`src/rtl/pong_pkg.sv`:
```
// Shared Pong sound definitions: burst states, event priorities and default burst lengths.
// Game logic may reference the *_DEF constants to stay in step with the sequencer.
package pong_pkg;

  typedef enum logic [1:0] {
    IDLE  = 2'd0,
    PAD   = 2'd1,
    WALL  = 2'd2,
    SCORE = 2'd3
  } snd_state_t;

  localparam logic [1:0] PRIO_IDLE  = 2'd0;
  localparam logic [1:0] PRIO_WALL  = 2'd1;
  localparam logic [1:0] PRIO_PAD   = 2'd2;
  localparam logic [1:0] PRIO_SCORE = 2'd3;

  localparam int unsigned PAD_TICKS_DEF   = 8;
  localparam int unsigned WALL_TICKS_DEF  = 4;
  localparam int unsigned SCORE_TICKS_DEF = 48;
  localparam int unsigned SCORE_STEP_DEF  = 8;

  function automatic logic [1:0] snd_prio(input snd_state_t s);
    case (s)
      PAD:     snd_prio = PRIO_PAD;
      WALL:    snd_prio = PRIO_WALL;
      SCORE:   snd_prio = PRIO_SCORE;
      default: snd_prio = PRIO_IDLE;
    endcase
  endfunction

endpackage

```
`src/rtl/tick_timer.sv`:
```
// Loadable down-counter; expire_o is combinational, high when a tick arrives with count == 1.
// Load has priority over the tick; no backpressure, a tick is always consumed.
module tick_timer #(
  parameter int W = 6
) (
  input  logic         clk,
  input  logic         rst_n,
  input  logic         load_i,
  input  logic [W-1:0] load_val_i,
  input  logic         tick_i,
  output logic         expire_o
);

  localparam logic [W-1:0] ONE = W'(1);

  logic [W-1:0] cnt_q;
  logic [W-1:0] cnt_d;

  always_comb begin
    cnt_d = cnt_q;
    if (load_i) begin
      cnt_d = load_val_i;
    end else if (tick_i && (cnt_q != '0)) begin
      cnt_d = cnt_q - ONE;
    end
  end

  always_ff @(posedge clk or negedge rst_n) begin
    if (!rst_n) begin
      cnt_q <= '0;
    end else begin
      cnt_q <= cnt_d;
    end
  end

  assign expire_o = tick_i && (cnt_q == ONE);

endmodule

```
`src/rtl/pong_sound.sv`:
```
// Prioritised game-event tone sequencer; buzzer/busy are registered, 1 clk after event or tone.
// No backpressure: lower-priority events during a burst are dropped, never queued.
module pong_sound
  import pong_pkg::*;
#(
  parameter int unsigned PAD_TICKS   = PAD_TICKS_DEF,
  parameter int unsigned WALL_TICKS  = WALL_TICKS_DEF,
  parameter int unsigned SCORE_TICKS = SCORE_TICKS_DEF,
  parameter int unsigned SCORE_STEP  = SCORE_STEP_DEF
) (
  input  logic clk,
  input  logic rst_n,
  input  logic game_en,
  input  logic pad_buzz_en,
  input  logic wall_buzz_en,
  input  logic pad_hit,
  input  logic wall_hit,
  input  logic score_evt,
  input  logic mute,
  output logic buzzer,
  output logic busy
);

  snd_state_t state_q, state_d, ev_state;
  logic       alt_q, alt_d;
  logic       accept, score_acc;
  logic [5:0] dur_val;
  logic       dur_tick, dur_exp;
  logic       step_tick, step_load, step_exp;
  logic       tone;
  logic [1:0] cur_prio;

  assign cur_prio = snd_prio(state_q);

  // Highest-priority pulse wins; it must also be at least as important as the running burst.
  always_comb begin
    accept    = 1'b0;
    score_acc = 1'b0;
    ev_state  = IDLE;
    dur_val   = '0;
    if (score_evt) begin
      accept    = 1'b1;
      score_acc = 1'b1;
      ev_state  = SCORE;
      dur_val   = 6'(SCORE_TICKS);
    end else if (pad_hit && (cur_prio <= PRIO_PAD)) begin
      accept   = 1'b1;
      ev_state = PAD;
      dur_val  = 6'(PAD_TICKS);
    end else if (wall_hit && (cur_prio <= PRIO_WALL)) begin
      accept   = 1'b1;
      ev_state = WALL;
      dur_val  = 6'(WALL_TICKS);
    end
  end

  assign dur_tick  = game_en && (state_q != IDLE);
  assign step_tick = game_en && (state_q == SCORE);
  assign step_load = score_acc || step_exp;

  tick_timer #(.W(6)) u_dur (
    .clk       (clk),
    .rst_n     (rst_n),
    .load_i    (accept),
    .load_val_i(dur_val),
    .tick_i    (dur_tick),
    .expire_o  (dur_exp)
  );

  tick_timer #(.W(4)) u_step (
    .clk       (clk),
    .rst_n     (rst_n),
    .load_i    (step_load),
    .load_val_i(4'(SCORE_STEP)),
    .tick_i    (step_tick),
    .expire_o  (step_exp)
  );

  // Tone is chosen from the next state so buzzer and busy change on the same edge.
  always_comb begin
    state_d = state_q;
    alt_d   = alt_q;
    if (accept) begin
      state_d = ev_state;
    end else if (dur_exp) begin
      state_d = IDLE;
    end
    if (score_acc) begin
      alt_d = 1'b0;
    end else if (step_exp) begin
      alt_d = ~alt_q;
    end
    case (state_d)
      PAD:     tone = pad_buzz_en;
      WALL:    tone = wall_buzz_en;
      SCORE:   tone = alt_d ? wall_buzz_en : pad_buzz_en;
      default: tone = 1'b0;
    endcase
  end

  always_ff @(posedge clk or negedge rst_n) begin
    if (!rst_n) begin
      state_q <= IDLE;
      alt_q   <= 1'b0;
      buzzer  <= 1'b0;
      busy    <= 1'b0;
    end else begin
      state_q <= state_d;
      alt_q   <= alt_d;
      buzzer  <= tone && !mute;
      busy    <= (state_d != IDLE);
    end
  end

endmodule

```
`config.mk`:
```
export PLATFORM = asap7
export DESIGN_NAME = pong_sound
export DESIGN_NICKNAME = d
export VERILOG_FILES = /design/src/rtl/pong_pkg.sv /design/src/rtl/tick_timer.sv /design/src/rtl/pong_sound.sv
export SDC_FILE = /design/constraint.sdc
export NUM_CORES = 1
export LEC_CHECK = 0
export ABC_CLOCK_PERIOD_IN_PS = 580
export BUFFER_PORTS_ARGS = -buffer_cell BUFx2_ASAP7_75t_R
export CORE_MARGIN = 2.5
export CORE_UTILIZATION = 57
export CORNER = WC
export DETAILED_ROUTE_END_ITERATION = 6
export GPL_TIMING_DRIVEN = 1
export PLACE_DENSITY = 0.82
export SLEW_MARGIN = 10
export SYNTH_ARGS = -nofsm -noshare
export SYNTH_HDL_FRONTEND = slang
export SYNTH_SLANG_ARGS = --single-unit
```
`constraint.sdc`:
```
# times in ps, capacitances in fF
create_clock -name clk -period 580 [get_ports clk]
set_input_delay 116 -clock clk [delete_from_list [all_inputs] [get_ports clk]]
set_output_delay 116 -clock clk [all_outputs]
set_load 5 [all_outputs]
```
`asap7_excerpts/config.mk`:
```
# From asap7/config.mk (excerpt)
# A value set with ?= is a default, which the design's own settings replace.
export DONT_USE_CELLS          = *x1p*_ASAP7* *xp*_ASAP7*
export DONT_USE_CELLS          += SDF* ICG*
export MIN_ROUTING_LAYER       ?= M2
export MIN_CLK_ROUTING_LAYER   ?= M4
export MAX_ROUTING_LAYER       ?= M7
```
`asap7_excerpts/tech.lef`:
```
# From asap7/lef/asap7_tech_1x_201209.lef (excerpt)
LAYER M1
  TYPE ROUTING ;
  DIRECTION VERTICAL ;
  PITCH 0.036 ;
  WIDTH 0.018 ;
END M1
LAYER M2
  TYPE ROUTING ;
  DIRECTION HORIZONTAL ;
  WIDTH 0.018 ;
  PITCH 0.045 0.036 ;
END M2
LAYER M3
  TYPE ROUTING ;
  DIRECTION VERTICAL ;
  PITCH 0.036 ;
  WIDTH 0.018 ;
END M3
LAYER M4
  TYPE ROUTING ;
  DIRECTION HORIZONTAL ;
  PITCH 0.048 ;
  WIDTH 0.024 ;
END M4
LAYER M5
  TYPE ROUTING ;
  DIRECTION VERTICAL ;
  PITCH 0.048 ;
  WIDTH 0.024 ;
END M5
LAYER M6
  TYPE ROUTING ;
  DIRECTION HORIZONTAL ;
  PITCH 0.064 ;
  WIDTH 0.032 ;
END M6
LAYER M7
  TYPE ROUTING ;
  DIRECTION VERTICAL ;
  PITCH 0.064 ;
  WIDTH 0.032 ;
  TYPE ROUTING ;
  DIRECTION VERTICAL ;
END M7
# From asap7/lef/asap7sc7p5t_28_R_1x_220121a.lef (excerpt)
SITE asap7sc7p5t
  CLASS CORE ;
  SIZE 0.054 BY 0.270 ;
END asap7sc7p5t
```
`asap7_excerpts/setRC.tcl`:
```
# From asap7/setRC.tcl (excerpt)
# Resistance in kohm and capacitance in fF, per um of wire. Final timing uses extracted values instead.
set_layer_rc -layer M2 -resistance 4.62311E-02 -capacitance 1.84542E-01
set_layer_rc -layer M3 -resistance 3.63251E-02 -capacitance 1.53955E-01
set_layer_rc -layer M4 -resistance 2.03083E-02 -capacitance 1.89434E-01
set_layer_rc -layer M5 -resistance 1.93005E-02 -capacitance 1.71593E-01
set_layer_rc -layer M6 -resistance 1.18619E-02 -capacitance 1.76146E-01
set_layer_rc -layer M7 -resistance 1.25311E-02 -capacitance 1.47030E-01
set_wire_rc -signal -resistance 3.23151E-02 -capacitance 1.73323E-01
set_wire_rc -clock -resistance 5.13971E-02 -capacitance 1.44549E-01
```
`asap7_excerpts/cells.lib`:
```
/* An excerpt, not the whole library; the values are those that the flow read. It holds, for a
   selection of cell families, the type with the most instances after synthesis (run 1). It also
   covers part of the worst setup path after layout (run 1). Some of that path's arcs have their
   delay table, with only the index points near the path's slews and loads. Where several tables fit
   an arc's edges, the slowest sets its delay; tables that set no delay on this path are left out.
   Further tables are examples, with their first few index points only. All files have the units and
   conditions of the first. Other cells, attributes and tables are omitted. */
/* asap7/lib/NLDM/asap7sc7p5t_AO_RVT_SS_nldm_211120.lib.gz */
library (asap7sc7p5t_AO_RVT_SS_nldm_211120) {
  delay_model : table_lookup;
  capacitive_load_unit (1,ff);
  leakage_power_unit : "1pW";
  time_unit : "1ps";
  voltage_unit : "1V";
  nom_temperature : 100;
  nom_voltage : 0.63;
  operating_conditions (PVT_0P63V_100C) {
    process : 1;
    temperature : 100;
    voltage : 0.63;
  }
  cell (AO21x1_ASAP7_75t_R) {
    area : 0.08748;
    leakage_power () {
      value : 1595.57;
    }
    pin (Y) {
      direction : output;
      function : "(A1 * A2) + (B)";
      max_capacitance : 46.08;
    }
    pin (A1) {
      direction : input;
      capacitance : 0.514506;
    }
    pin (A2) {
      direction : input;
      capacitance : 0.528252;
    }
    pin (B) {
      direction : input;
      capacitance : 0.529141;
    }
  }
}
/* asap7/lib/NLDM/asap7sc7p5t_INVBUF_RVT_SS_nldm_220122.lib.gz */
library (asap7sc7p5t_INVBUF_RVT_SS_nldm_211120) {
  power_lut_template (power_template_7x7_x1) {
    variable_1 : input_transition_time;
    variable_2 : total_output_net_capacitance;
  }
  cell (INVx1_ASAP7_75t_R) {
    area : 0.04374;
    leakage_power () {
      value : 707.158;
    }
    pin (Y) {
      direction : output;
      function : "!A";
      max_capacitance : 46.08;
      internal_power () {
        related_pin : "A";
        rise_power (power_template_7x7_x1) {
          index_1 ("5, 10");
          index_2 ("0.72, 1.44, 2.88");
          values ( \
            "0.0958784, 0.0973585, 0.0984107", \
            "0.0931376, 0.0952473, 0.0964876" \
          );
        }
      }
    }
    pin (A) {
      direction : input;
      capacitance : 0.578766;
    }
  }
}
/* asap7/lib/NLDM/asap7sc7p5t_OA_RVT_SS_nldm_211120.lib.gz */
library (asap7sc7p5t_OA_RVT_SS_nldm_211120) {
  lu_table_template (delay_template_7x7_x1) {
    variable_1 : input_net_transition;
    variable_2 : total_output_net_capacitance;
  }
  cell (OA21x2_ASAP7_75t_R) {
    area : 0.10206;
    leakage_power () {
      value : 2495.68;
    }
    pin (Y) {
      direction : output;
      function : "(A1 * B) + (A2 * B)";
      max_capacitance : 92.16;
      timing () {
        related_pin : "A1";
        timing_sense : positive_unate;
        timing_type : combinational;
        cell_rise (delay_template_7x7_x1) {
          index_1 ("10, 20, 40");
          index_2 ("1.44, 2.88");
          values ( \
            "31.7284, 37.5386", \
            "35.1807, 40.9632", \
            "41.7221, 47.4843" \
          );
        }
      }
    }
    pin (A1) {
      direction : input;
      capacitance : 0.513005;
    }
    pin (A2) {
      direction : input;
      capacitance : 0.542924;
    }
    pin (B) {
      direction : input;
      capacitance : 0.531608;
    }
  }
}
/* asap7/lib/NLDM/asap7sc7p5t_SEQ_RVT_SS_nldm_220123.lib */
library (asap7sc7p5t_SEQ_RVT_SS_nldm_220123) {
  lu_table_template (delay_template_7x7) {
    variable_1 : input_net_transition;
    variable_2 : total_output_net_capacitance;
  }
  power_lut_template (passive_power_template_7x1) {
    variable_1 : input_transition_time;
  }
  cell (DFFASRHQNx1_ASAP7_75t_R) {
    area : 0.37908;
    leakage_power () {
      value : 4004.39;
    }
    pin (QN) {
      direction : output;
      function : "IQN";
      max_capacitance : 46.08;
      timing () {
        related_pin : "CLK";
        timing_sense : non_unate;
        timing_type : rising_edge;
        cell_fall (delay_template_7x7) {
          index_1 ("40, 80");
          index_2 ("2.88, 5.76, 11.52");
          values ( \
            "116.347, 136.878, 169.595", \
            "127.4, 147.952, 180.674" \
          );
        }
      }
    }
    pin (CLK) {
      direction : input;
      capacitance : 0.433982;
      internal_power () {
        when : "(!D * !RESETN * !SETN * !QN)";
        rise_power (passive_power_template_7x1) {
          index_1 ("5, 10");
          values ( \
            "0.212268, 0.210696" \
          );
        }
      }
    }
    pin (D) {
      direction : input;
      capacitance : 0.527811;
    }
    pin (RESETN) {
      direction : input;
      capacitance : 0.704025;
    }
    pin (SETN) {
      direction : input;
      capacitance : 1.02641;
    }
    ff (IQN,IQNN) {
      clear : "!SETN";
      clocked_on : "CLK";
      next_state : "!D";
      preset : "!RESETN";
    }
  }
}
/* asap7/lib/NLDM/asap7sc7p5t_SIMPLE_RVT_SS_nldm_211120.lib.gz */
library (asap7sc7p5t_SIMPLE_RVT_SS_nldm_211120) {
  lu_table_template (delay_template_7x7_x1) {
    variable_1 : input_net_transition;
    variable_2 : total_output_net_capacitance;
  }
  cell (AND2x4_ASAP7_75t_R) {
    area : 0.1458;
    pin (Y) {
      direction : output;
      function : "(A * B)";
      max_capacitance : 184.32;
      timing () {
        related_pin : "B";
        timing_sense : positive_unate;
        timing_type : combinational;
        cell_rise (delay_template_7x7_x1) {
          index_1 ("5, 10, 20");
          index_2 ("2.88, 5.76");
          values ( \
            "26.8267, 32.4582", \
            "28.371, 33.9928", \
            "31.7077, 37.3114" \
          );
        }
      }
    }
    pin (A) {
      direction : input;
      capacitance : 0.952813;
    }
    pin (B) {
      direction : input;
      capacitance : 0.914873;
    }
  }
  cell (OR2x2_ASAP7_75t_R) {
    area : 0.08748;
    pin (Y) {
      direction : output;
      function : "(A) + (B)";
      max_capacitance : 92.16;
      timing () {
        related_pin : "B";
        timing_sense : positive_unate;
        timing_type : combinational;
        cell_fall (delay_template_7x7_x1) {
          index_1 ("80, 160");
          index_2 ("1.44, 2.88");
          values ( \
            "54.9314, 60.3567", \
            "68.0099, 73.7412" \
          );
        }
      }
    }
    pin (A) {
      direction : input;
      capacitance : 0.473034;
    }
    pin (B) {
      direction : input;
      capacitance : 0.486821;
    }
  }
  cell (XOR2x2_ASAP7_75t_R) {
    area : 0.16038;
    pin (Y) {
      direction : output;
      function : "(A * !B) + (!A * B)";
      max_capacitance : 92.16;
      timing () {
        related_pin : "B";
        timing_sense : negative_unate;
        timing_type : combinational;
        when : "A";
        cell_rise (delay_template_7x7_x1) {
          index_1 ("20, 40");
          index_2 ("1.44, 2.88");
          values ( \
            "53.2917, 59.2748", \
            "59.9333, 65.8999" \
          );
        }
      }
    }
    pin (A) {
      direction : input;
      capacitance : 0.847255;
    }
    pin (B) {
      direction : input;
      capacitance : 0.901156;
    }
  }
}
```
==> Word-level counts from Yosys, hierarchy flattened <==
Cells that the tools add are included.
{ "totals": {"in_bits": 9, "reg_bits": 15, "out_inout_bits": 2, "elab_cells": 57} }
{ "classes": {"reduce_logical": 17, "bitwise_logic": 1, "magnitude_cmp": 2, "mux": 21, "addsub": 2, "n_eq_ne": 8} }
{ "ops": {"columns": ["op", "n"], "rows": [
  ["6-bit two-way mux", 3],
  ["4-bit two-way mux", 3],
  ["2-bit two-way mux", 5],
  ["1-bit logical AND", 9],
  ["2-bit equality test, second input constant", 4],
  ["2-bit nonzero test", 4],
  ["1-bit two-way mux", 7],
  ["6-bit by 1-bit equality test with 1-bit output, second input constant", 1],
  ["2-bit case mux with 3 select lines", 1],
  ["6-bit nonzero test", 1],
  ["6-bit by 1-bit subtractor with 6-bit output, second input constant", 1],
  ["2-bit by 1-bit equality test with 1-bit output, second input constant", 2],
  ["4-bit by 1-bit equality test with 1-bit output, second input constant", 1],
  ["4-bit nonzero test", 1],
  ["4-bit by 1-bit subtractor with 4-bit output, second input constant", 1],
  ["3-bit two-way mux", 1],
  ["1-bit case mux with 3 select lines", 1],
  ["2-bit by 1-bit <= comparator with 1-bit output, second input constant", 1],
  ["2-bit <= comparator, second input constant", 1],
  ["1-bit zero test", 1],
  ["1-bit logical OR", 1],
  ["1-bit NOT", 1]
]} }

==> Longest topological paths before layout <==
Gate-level depths: netlist (run 1).
{ "depth": {"depth_word": 11, "ltp_mapped": 8, "ltp_nobuf": 6} }

==> By module <==
From an unflattened synthesis (run 1), not the netlist that was laid out.
{ "hier_totals": {"cells_unflattened": 105, "area_unflattened_um2": 15.090} }
{ "modules_own_cells": {"columns": ["mod", "instances", "seq_area_each_um2", "area_per_inst_um2", "cells_per_inst"], "rows": [
  ["tick_timer (u_dur)", 1, 2.274, 6.124, 37],
  ["pong_sound", 1, 1.895, 5.074, 41],
  ["tick_timer (u_step)", 1, 1.516, 3.893, 27]
]} }

==> Worst setup path before layout (run 1) <==
No wires, ideal clock.
{ "synth_timing": {"kind": "register -> register", "startpoint": "reg state_q[1]", "endpoint": "reg buzzer", "arrival_time_ps": 386.8, "t_required_ps": 546.0, "stages_incl_launch_ff": 7, "setup_ps": 34.0, "synth_period_minus_slack_ps": 420.8, "n_path_buf": 0, "slack_ps": 159.2, "path_cell_list": "DFFASRHQNx1 -> OR2x2 -> OR5x1 -> XOR2x2 -> AND2x4 -> OA211x2 -> OA21x2"} }
{ "synth_between": {"elab_cells_between_ends": 29, "cone_classes": "2 x order compare; 6 x eq/ne; 13 x mux; 8 x reduce/logical"} }
{ "synth_lines": {"columns": ["element", "line_no", "text"], "rows": [
  ["from (decl)", "pong_sound.sv:24", "snd_state_t state_q, state_d, ev_state;"],
  ["from (signal assigned)", "pong_sound.sv:108", "state_q <= state_d;"],
  ["2-bit equality test", "pong_sound.sv:58", "assign step_tick = game_en && (state_q == SCORE);"],
  ["1-bit logical AND", "pong_sound.sv:58", null],
  ["1-bit logical AND", "tick_timer.sv:36", "assign expire_o = tick_i && (cnt_q == ONE);"],
  ["1-bit two-way mux", "pong_sound.sv:90", "end else if (step_exp) begin"],
  ["1-bit two-way mux", "pong_sound.sv:88", "if (score_acc) begin"],
  ["via alt_d", "pong_sound.sv:25", "logic alt_q, alt_d;"],
  ["1-bit two-way mux", "pong_sound.sv:96", "SCORE: tone = alt_d ? wall_buzz_en : pad_buzz_en;"],
  ["1-bit case mux with 3 select lines", "pong_sound.sv:93", "case (state_d)"],
  ["1-bit logical AND", "pong_sound.sv:110", "buzzer <= tone && !mute;"],
  ["to (signal assigned)", "pong_sound.sv:110", null],
  ["to (decl)", "pong_sound.sv:20", "output logic buzzer,"]
]} }
The timed path passes the listed nets, and every way through them passes these cells.
A chain may end at the register's enable or synchronous reset.

==> Worst setup path in the final report (run 1) <==
{ "layout_timing": {"startpoint": "reg state_q[0]", "endpoint": "reg buzzer"} }
Same word-level chain as after synthesis.

==> The excerpt's cells in the synthesized netlist (run 1) <==
{ "synth_cells_by_type": {"columns": ["cell_type", "n", "area_um2"], "rows": [
  ["INVx1", 18, 0.787],
  ["DFFASRHQNx1", 15, 5.686],
  ["AO21x1", 7, 0.612],
  ["OA21x2", 6, 0.612],
  ["OR2x2", 5, 0.437],
  ["XOR2x2", 1, 0.160],
  ["AND2x4", 1, 0.146],
  ["other types (19)", 46, 4.841],
  ["all cells", 99, 13.282]
]} }

==> Cell delays on the worst setup path of the routed design (run 1) <==
With extracted wires. A load is pins plus wire; the timer also models wire resistance, so a delay can differ from the table's value at that load.
{ "layout_launch": {"kind": "register -> register", "launch_clk_at_ps": 64.4} }
{ "layout_path_arcs": {"columns": ["cell_type", "pins", "edge_in_out", "wire_delay_in_ps", "input_slew_ps", "fanout", "load_cap_fF", "cell_delay_ps"], "rows": [
  ["DFFASRHQNx1", "CLK to QN", "rise to fall", 0.0, 43.9, 8, 5.83, 138.3],
  ["OR2x2", "B to Y", "fall to fall", 0.2, 89.0, 3, 2.59, 60.7],
  ["OR5x1", "D to Y", "fall to fall", 0.1, 25.7, 1, 0.99, 76.1],
  ["XOR2x2", "B to Y", "fall to rise", 0.1, 29.8, 1, 0.99, 54.6],
  ["AND2x4", "B to Y", "rise to rise", 0.1, 16.6, 3, 2.06, 28.9],
  ["OA211x2", "A2 to Y", "rise to rise", 0.1, 16.8, 1, 0.52, 36.5],
  ["OA21x2", "A1 to Y", "rise to rise", 0.0, 17.1, 1, 0.68, 31.1]
]} }
{ "layout_path_end": {"arrival_time_ps": 491.3, "t_required_ps": 622.9, "slack_ps": 131.6} }

==> results.sh, run 1 <==
export IMPL_routedWlPerCell_um=1.48
export IMPL_worstSetupPathType="register to register"
export IMPL_core_rowCount=17
export IMPL_synth_top_area_frac=0.428
export IMPL_die_w_um=9.83
export IMPL_grt_first_pass_wirelength_um=373
export IMPL_ys_ff_latch=15
export IMPL_ys_warn_count=1
export IMPL_slew_limit_headroom=0.645
export IMPL_io_pins=11
export IMPL_cts_tree="built"
export IMPL_synth_seq_area_share=0.428
export IMPL_yosys_cell_count_top_type="INVx1"
export IMPL_outcome="finished clean"
export IMPL_arrival_ps=491
export IMPL_wl_m2_um=89
export IMPL_port_buffers=10
export IMPL_setup_viol=0
export IMPL_placed_cells=151
export IMPL_antenna_cells=0
export IMPL_cts_resized=0
export IMPL_routed_wl_m4_um=17
export IMPL_htreeDepth=1
export IMPL_avgSynthCellArea_um2=0.134
export IMPL_drt_iter0_drc=10
export IMPL_clk_path_buf_depth=2
export IMPL_power_density_mw_per_mm2=3360
export IMPL_yosysUniqueCellTypes=26
export IMPL_dpl_instance_area_um2=15.1
export IMPL_vias=903
export IMPL_clk_latency_ps=64
export IMPL_cts_setup_buffers=0
export IMPL_wl_m3_um=111
export IMPL_fin_tns_setup_ps=0
export IMPL_design_area_um2=15.4
export IMPL_fin_crit_ps=448
export IMPL_area_delta_synth_final_pct=15.9
export IMPL_grt_overflow_total=0
export IMPL_drive_above_1_share=0.273
export IMPL_ir_drop_uv=1520
export IMPL_hold_viol_final=0
export IMPL_synth_top_flop_cell="DFFASRHQNx1"
export IMPL_multi_input_area_um2=6.25
export IMPL_cts_root_buf="BUFx2"
export IMPL_synth_cell_area_um2=13.3
export IMPL_grt_max_degree=16
export IMPL_drc=0
export IMPL_vias_per_cell=5.83
export IMPL_cp_max_fo=8
export IMPL_synth_top_cells_by_area="DFFASRHQNx1 (43%), INVx1 (5.9%), AO21x1 (4.6%)"
export IMPL_ant_nets=0
export IMPL_totalWireLength_um=229
export IMPL_synthCells=99
export IMPL_start_util=0.609
export IMPL_report_final_slew_viol_count=0
export IMPL_grt_usage=0.0296
export IMPL_dp_hpwl_um=186
export IMPL_grt_pass1_vias=829
export IMPL_pre_cts_ws_ps=137
export IMPL_clk_pin_slew_ps=44
export IMPL_fp_coreArea_um2=21.8
export IMPL_crit_path_end_kind="register"
export IMPL_synth_top_cells_by_count="INVx1 (18), DFFASRHQNx1 (15), AO21x1 (7)"
export IMPL_finClkSkew_ps=7.64
export IMPL_yosys_area_top_type="DFFASRHQNx1"
export IMPL_cellLeakagePower_nw=134
export IMPL_tightest_slew_ps=114
export IMPL_firstDrtPassIters=2
export IMPL_final_cells=155
export IMPL_cts_hold_buf=0
export IMPL_finalCritPeriodShare=0.773
export IMPL_fin_nets=131
export IMPL_numCtsBuffers=3
export IMPL_die_area_um2=96.6
export IMPL_seq_area_um2=5.69
export IMPL_timing_hold_ws_ps=52.0
export IMPL_max_freq_mhz=2230
export IMPL_hp_class="input pin to async pin"
export IMPL_place_congestion=0.490
export IMPL_timing_final_ws_setup_ps=132
export IMPL_worst_setup_path_start_kind="register"
export IMPL_post_route_util=0.706
export IMPL_max_cap_violations=0
export IMPL_die_h_um=9.83
export IMPL_design_power_total_mw=0.0518
export IMPL_clock_sinks=15
export IMPL_n_fill_cell=123
export IMPL_rsz0062_at_grt="false"
export IMPL_async_flop_share=1.00
export IMPL_critPathRequiredTime_ps=623
cells by family (layout without fill, tap and decap cells):
logic type / after synthesis / count (layout) / synth area share
AOI/OAI and AO/OA: 27 / 27 / 0.233
xor gates and xnor gates: 3 / 3 / 0.0362
buffers and inverters: 24 / 32 / 0.0977
DFF: 15 / 15 / 0.428
other: 1 / 15 / 0.00329
and+or+nand+nor: 29 / 29 / 0.202
cell type report:
type,count,share of cell area
sequential,15,0.369
timing repair buffer,10,0.0473
tap,34,0.0644
inverter,18,0.0511
tie,15,0.0426
multi-input combinational,59,0.406
clock buffer,4,0.0189
registers in the layout, indices dropped and copies added (netlist names):
name,count
u_step.cnt_q,4
alt_q,1
u_dur.cnt_q,6
state_q,2
buzzer,1
busy,1
layout by cell type (no fill, tap or decap):
cell         synthesis  routed
NOR2x1               3       3
OA211x2              3       3
NAND2x1              6       6
AOI211x1             2       2
OAI21x1              1       1
OA21x2               6       6
AOI22x1              1       1
OR3x1                2       2
XOR2x2               1       1
AND3x1               6       6
AOI221x1             1       1
BUFx2                5      14
OR2x2                5       5
AND4x1               3       3
AO32x1               2       2
OR4x1                1       1
DFFASRHQNx1         15      15
AO21x1               7       7
AND2x2               1       1
OR5x1                1       1
XNOR2x2              2       2
AOI21x1              4       4
INVx1               18      18
AND2x4               1       1
TIEHIx1              1      15
metal layers:
| metal | GRT usage | vias to the layer above | part of all wire |
|---|---|---|---|
| M3 | 0.0556 | 43 | 0.48 |
| M2 | 0.0648 | 491 | 0.39 |
| M4 | 0.0103 | 11 | 0.074 |
| M6 | 0 | 0 | 0 |
| M1 | - | 358 | - |
| M5 | 0.0137 | 0 | 0.044 |
| M7 | 0 | - | 0 |
power breakdown:
part / total, mW / leakage [nW] / switching [mW] / internal [mW]
Sequential: 0.0239 / 36.1 / 0.00263 / 0.0213
Combinational: 0.0150 / 93.7 / 0.00723 / 0.00771
Clock: 0.0128 / 3.77 / 0.00738 / 0.00545
Total: 0.0518 / 134 / 0.0172 / 0.0344
worst max-delay path, stage by stage, from the launching register on:
cell,delay [ps]
DFFASRHQNx1,138
OR2x2,61
OR5x1,76
XOR2x2,55
AND2x4,29
OA211x2,36
OA21x2,31
worst paths after layout:
path | from | end | slack, ps | depth (start not counted)
worst min-delay path | rst_n | busy | 52 | 1
worst max register to register | state_q[0] | buzzer | 132 | 6
worst max-delay path | state_q[0] | buzzer | 132 | 6
worst min register to register | u_dur.cnt_q[4] | u_dur.cnt_q[4] | 115 | 2
max in group asynchronous | rst_n | u_dur.cnt_q[3] | 492 | 1
min in group clk | mute | buzzer | 73 | 3
No activity file was read; power rests on OpenSTA's default activity.
==> inputs of run 2 (changes only) <==
ABC_CLOCK_PERIOD_IN_PS = 430   (was 580)
clock period = 430 ps   (was 580 ps; I/O delays follow)
==> run 2 against run 1 <==
Compared with the run above:
- combinational power increased by 49%
- final cell count increased by 3.2%
- non-clock buffer count increased by 5
- highest routed layer unchanged
- flip-flop and latch count unchanged
- clock-buffer cell count unchanged
- core utilization increased by 2.3 points
==> results.sh, run 2 (synthesis results as in run 1) <==
export IMPL_outcome="finished clean"
export IMPL_top_usage_layer="M2"
export IMPL_p_seq_frac=0.403
export IMPL_fin_tns_setup_ps=0
export IMPL_clk_latency_ps=63
export IMPL_port_buffers=10
export IMPL_internal_power_mw=0.0529
export IMPL_htreeDepth=1
export IMPL_final_cells=160
export IMPL_core_rowCount=17
export IMPL_regMostFlops="u_dur.cnt_q"
export IMPL_vias=939
export IMPL_grt_first_pass_wirelength_um=388
export IMPL_pre_cts_ws_ps=33.3
export IMPL_worstSetupPathType="register to register"
export IMPL_grt_pass1_vias=890
export IMPL_dp_hpwl_um=191
export IMPL_worstSetupStartpoint="state_q[0]"
export IMPL_design_area_um2=15.9
export IMPL_drc=0
export IMPL_grt_util_m3=0.0599
export IMPL_drt_iter0_drc=25
export IMPL_setup_viol=0
export IMPL_timing_rr_start="state_q[0]"
export IMPL_slew_limit_headroom=0.675
export IMPL_grt_max_degree=16
export IMPL_wl_m2_um=89
export IMPL_m2_usage=0.0631
export IMPL_r2r_end="u_dur.cnt_q[4]"
export IMPL_p_comb_frac=0.290
export IMPL_hp_class="input pin to async pin"
export IMPL_cts_setup_buffers=0
export IMPL_max_cap_violations=0
export IMPL_mostFrequentLayoutCells="INVx1 (18), BUFx2 (18), DFFASRHQNx1 (15), TIEHIx1 (15), AO21x1 (7)"
export IMPL_antenna_cells=0
export IMPL_die_area_um2=96.6
export IMPL_drive_above_1_share=0.302
export IMPL_routed_wl_m4_um=15
export IMPL_max_freq_mhz=2470
export IMPL_die_w_um=9.83
export IMPL_ir_drop_uv=2010
export IMPL_cts_tree="built"
export IMPL_totalWireLength_um=236
export IMPL_cellLeakagePower_nw=144
export IMPL_grt_overflow_total=0
export IMPL_firstDrtPassIters=4
export IMPL_cp_max_fo=7
export IMPL_cts_root_buf="BUFx2"
export IMPL_start_util=0.609
export IMPL_timing_hold_ws_ps=23.4
export IMPL_hold_viol_final=0
export IMPL_report_final_slew_viol_count=0
export IMPL_numCtsBuffers=3
export IMPL_worst_r2r_setup_slack_ps=25
export IMPL_top_regs="u_dur.cnt_q (6), u_step.cnt_q (4), state_q (2)"
export IMPL_grt_usage=0.0302
export IMPL_finClkSkew_ps=4.80
export IMPL_netSwitchingFraction=0.313
export IMPL_timing_final_ws_setup_ps=24.6
export IMPL_cts_resized=0
export IMPL_dpl_instance_area_um2=15.5
export IMPL_crit_top_cell="AO21x1"
export IMPL_largest_register_ffs=6
export IMPL_finalCritPeriodShare=0.943
export IMPL_arrival_ps=441
export IMPL_path_cells="BUFx2, AO21x1, AO21x1, OR4x1, XNOR2x2, OAI21x1"
export IMPL_critPathRequiredTime_ps=466
export IMPL_critPathSlowestCell="DFFASRHQNx1"
export IMPL_clkPwrFrac=0.307
export IMPL_fin_nets=136
export IMPL_cts_hold_buf=0
export IMPL_routedWlPerCell_um=1.48
export IMPL_tightest_slew_ps=104
export IMPL_slowest_delay_ps=100
export IMPL_power_density_mw_per_mm2=4860
export IMPL_r2r_cells=6
export IMPL_io_pins=11
export IMPL_fp_coreArea_um2=21.8
export IMPL_crit_path_end_kind="register"
export IMPL_rsz0062_at_grt="false"
export IMPL_fin_crit_ps=405
export IMPL_grt_use_m4=0.0103
export IMPL_clk_path_buf_depth=2
export IMPL_crit_end="u_dur.cnt_q[4]"
export IMPL_clk_pin_slew_ps=43
export IMPL_clock_sinks=15
export IMPL_placed_cells=156
export IMPL_ant_nets=0
export IMPL_worst_setup_path_start_kind="register"
export IMPL_place_congestion=0.478
export IMPL_wl_m3_um=119
export IMPL_vias_per_cell=5.87
export IMPL_netSwitchingPower_mw=0.0242
export IMPL_die_h_um=9.83
export IMPL_area_delta_synth_final_pct=19.7
run 2: cell types whose count changed in the layout (fill, tap and decap cells not counted), sizes merged:
| cell | previous run | this run |
|---|---|---|
| BUF | 14 | 19 |
run 2: stage by stage:
step	power [mW]	util
after floorplan	0.0506	-
after detailed placement	0.0540	0.709
after global placement	0.0536	0.709
final	0.0772	0.729
after global routing	0.0796	0.729
after CTS	0.0771	0.729
run 2: how the worst min path moves through the flow:
| stage | startpoint | to | slack (ps) |
|---|---|---|---|
| floorplan | rst_n | alt_q | 58 |
| global placement | rst_n | u_dur.cnt_q[2] | 105 |
| detailed placement | rst_n | u_dur.cnt_q[3] | 105 |
| CTS | rst_n | u_dur.cnt_q[3] | 24 |
| global route | rst_n | u_dur.cnt_q[3] | 21 |
| finish | rst_n | u_dur.cnt_q[3] | 23 |
run 2: power groups by stage:
stage / combinational, mW / sequential (mW) / clock (mW)
2_1_floorplan: 0.0184 / 0.0322 / 0
3_3_place_gp: 0.0218 / 0.0318 / 0
3_5_place_dp: 0.0221 / 0.0319 / 0
4_1_cts: 0.0222 / 0.0312 / 0.0238
5_1_grt: 0.0234 / 0.0313 / 0.0249
6_report: 0.0224 / 0.0311 / 0.0237
run 2: worst max-delay path: cells and delay by family (launching register included):
family          cells  cell delay [ps]
xor+xnor            1               43
simple gates        1               66
buf+inv             1               51
flops               1              100
compound gates      3              117
run 2: cell type report:
| cell class | count | area (um^2) |
|---|---|---|
| fill | 121 | 5.92 |
| multi-input combinational | 59 | 6.25 |
| tie | 15 | 0.656 |
| tap | 34 | 0.991 |
| clock buffer | 4 | 0.423 |
| sequential | 15 | 5.69 |
| timing repair buffer | 15 | 1.09 |
| inverter | 18 | 0.787 |
run 2: layer usage:
metal  vias up  part of all wire
M1         368                 -
M2         521              0.38
M3          41              0.50
M4           9             0.064
M5           0             0.051
M6           0                 0
M7           -                 0
==> inputs of run 3 (changes only) <==
ABC_AREA = 1   (was default)
CORE_UTILIZATION = 58   (was 57)
PLACE_DENSITY = 0.83   (was 0.82)
REMOVE_ABC_BUFFERS = 1   (was default)
==> run 3 against run 2 <==
Compared with the run above:
- core utilization up 0.58 points
- via count up 4.9%
- die area is 8.4% higher
- critical endpoint is now u_dur.cnt_q[5]
- largest power group unchanged
- highest routed layer unchanged
==> results.sh, run 3 <==
export IMPL_numCtsBuffers=3
export IMPL_mostFrequentLayoutCells="INVx1 (22), DFFASRHQNx1 (15), TIEHIx1 (15)"
export IMPL_arrival_ps=447
export IMPL_clock_sinks=15
export IMPL_regMostFlops="u_dur.cnt_q"
export IMPL_post_route_util=0.734
export IMPL_slew_limit_headroom=0.636
export IMPL_cp_top_family="flip-flops"
export IMPL_cp_max_fo=6
export IMPL_netSwitchingFraction=0.374
export IMPL_drt_iter0_drc=18
export IMPL_yosys_area_share_adder=0
export IMPL_synthCells=121
export IMPL_grt_max_degree=16
export IMPL_finalCritPeriodShare=0.958
export IMPL_vias=985
export IMPL_antenna_cells=0
export IMPL_firstDrtPassIters=4
export IMPL_avgSynthCellArea_um2=0.131
export IMPL_async_flop_share=1.00
export IMPL_fp_coreArea_um2=25.2
export IMPL_die_area_um2=105
export IMPL_hold_viol_final=0
export IMPL_timing_rr_start="state_q[1]"
export IMPL_worstSetupPathType="register to register"
export IMPL_critPathSlowestCell="DFFASRHQNx1"
export IMPL_tightest_slew_ps=116
export IMPL_htreeDepth=1
export IMPL_synth_comb_area_leader="simple AND/OR/NAND/NOR gates"
export IMPL_max_freq_mhz=2430
export IMPL_vias_per_cell=5.35
export IMPL_clk_latency_ps=64
export IMPL_synth_seq_area_share=0.358
export IMPL_crit_top_cell="NAND2x2"
export IMPL_dp_hpwl_um=212
export IMPL_fin_crit_ps=412
export IMPL_worst_setup_path_start_kind="register"
export IMPL_cts_tree="built"
export IMPL_rsz0062_at_grt="false"
export IMPL_crit_path_end_kind="register"
export IMPL_synth_cell_area_um2=15.9
export IMPL_power_density_mw_per_mm2=5000
export IMPL_internal_power_mw=0.0578
export IMPL_setup_viol=0
export IMPL_max_cap_violations=0
export IMPL_grt_usage=0.0312
export IMPL_grt_pass1_vias=976
export IMPL_clk_path_buf_depth=2
export IMPL_outcome="finished clean"
export IMPL_totalWireLength_um=245
export IMPL_routedWlPerCell_um=1.33
export IMPL_finClkSkew_ps=6.44
export IMPL_synth_top_cells_by_count="INVx1 (22), DFFASRHQNx1 (15), NAND2x1 (14), NOR2x1 (11), AOI21x1 (8)"
export IMPL_synth_top_area_frac=0.358
export IMPL_worst_r2r_setup_slack_ps=18
export IMPL_worstSetupStartpoint="state_q[1]"
export IMPL_area_delta_synth_final_pct=16.5
export IMPL_place_congestion=0.481
export IMPL_core_rowCount=18
export IMPL_report_final_slew_viol_count=0
export IMPL_cts_root_buf="BUFx2"
export IMPL_cp_depth=6
export IMPL_yosys_cell_count_top_type="INVx1"
export IMPL_grt_first_pass_wirelength_um=424
export IMPL_cts_setup_buffers=0
export IMPL_yosysUniqueCellTypes=24
export IMPL_r2r_end="u_dur.cnt_q[5]"
export IMPL_netSwitchingPower_mw=0.0346
export IMPL_final_common_cell="INVx1"
export IMPL_r2r_cells=6
export IMPL_synth_top_cells_by_area="DFFASRHQNx1 (36%), NAND2x1 (7.7%), INVx1 (6.1%)"
export IMPL_clkPwrFrac=0.252
export IMPL_synth_xor_area_frac=0.0211
export IMPL_ys_warn_count=1
export IMPL_critPathRequiredTime_ps=465
export IMPL_p_comb_frac=0.365
export IMPL_crit_buf_inv=1
export IMPL_drive_above_1_share=0.284
export IMPL_fin_tns_setup_ps=0
export IMPL_path_cells="OAI21x1, NAND3x2, INVx1, NAND2x2, NAND2x2, OA22x2"
export IMPL_hp_class="input pin to async pin"
export IMPL_clk_pin_slew_ps=43
export IMPL_io_pins=11
export IMPL_synth_compound_area_share=0.192
export IMPL_largest_register_ffs=6
export IMPL_drc=0
export IMPL_seq_area_um2=5.69
export IMPL_multi_input_area_um2=8.75
export IMPL_synth_top_flop_cell="DFFASRHQNx1"
export IMPL_port_buffers=10
export IMPL_crit_end="u_dur.cnt_q[5]"
export IMPL_cellLeakagePower_nw=161
export IMPL_cts_resized=0
export IMPL_p_seq_frac=0.383
export IMPL_yosys_area_top_type="DFFASRHQNx1"
export IMPL_start_util=0.630
export IMPL_placed_cells=180
export IMPL_top_regs="u_dur.cnt_q (6), u_step.cnt_q (4), state_q (2)"
export IMPL_yosys_area_share_simple=0.338
export IMPL_die_w_um=10.2
export IMPL_ys_ff_latch=15
export IMPL_cts_hold_buf=0
export IMPL_ant_nets=0
export IMPL_final_cells=184
export IMPL_n_fill_cell=138
export IMPL_ir_drop_uv=2270
export IMPL_slowest_delay_ps=139
export IMPL_die_h_um=10.2
export IMPL_grt_overflow_total=0
export IMPL_fin_nets=158
run 3: cell types whose count changed after synthesis, moves of 5 or more:
cell / previous run / this run
NAND2x1: 6 / 14
NOR2x1: 3 / 11
NAND2x2: 0 / 6
OAI21x1: 1 / 7
BUFx2: 5 / 0
OR2x2: 5 / 0
run 3: per-layer routing:
layer	global-route usage	vias up	part of all wire	routed length [um]
M1	-	409	-	-
M2	0.0621	525	0.34	84
M3	0.0634	39	0.51	125
M4	0.00990	12	0.057	14
M5	0.0160	0	0.086	21
M6	0	0	0	0
M7	0	-	0	0
run 3: power by group through the flow:
| stage | Combinational, mW | Sequential [mW] | Clock, mW |
|---|---|---|---|
| floorplan | 0.0291 | 0.0358 | 0 |
| global placement | 0.0332 | 0.0360 | 0 |
| finish | 0.0337 | 0.0354 | 0.0233 |
| CTS | 0.0338 | 0.0354 | 0.0238 |
| global route | 0.0355 | 0.0358 | 0.0251 |
| detailed placement | 0.0337 | 0.0362 | 0 |
run 3: kinds of logic after synthesis:
group	after synthesis
AO/OA/AOI/OAI	27
XOR/XNOR	2
buffers and inverters	27
flip-flops	15
other	1
AND/OR/NAND/NOR	49
run 3: worst reg2reg max path, stage by stage, from the launching register on:
cell and delay (ps):
DFFASRHQNx1 139, OAI21x1 63, NAND3x2 39, INVx1 43, NAND2x2 34, NAND2x2 28
OA22x2 38
run 3: worst min-delay path by stage:
stage,from,cells past startpoint,end
2_1_floorplan,rst_n,0,alt_q
3_3_place_gp,u_step.cnt_q[3],1,u_step.cnt_q[3]
3_5_place_dp,u_step.cnt_q[3],1,u_step.cnt_q[3]
4_1_cts,rst_n,1,buzzer
5_1_grt,rst_n,1,buzzer
6_report,rst_n,1,buzzer
run 3: layout make-up:
class | count | area share
tap | 36 | 0.0567
clock buffer | 4 | 0.0229
inverter | 25 | 0.0615
timing repair buffer | 11 | 0.0433
sequential | 15 | 0.307
tie | 15 | 0.0355
multi-input combinational | 78 | 0.473
run 3: per-stage QoR:
stage	setup WS [ps]	hold WS [ps]	power [mW]	cell area, um^2
after floorplan	38.6	57.8	0.0649	16.2
after global placement	28.9	84.6	0.0693	18.1
after detailed placement	18.1	85.1	0.0699	18.1
after CTS	16.0	22.0	0.0930	18.5
after global routing	4.97	20.3	0.0964	18.5
final	18.2	23.5	0.0925	18.5
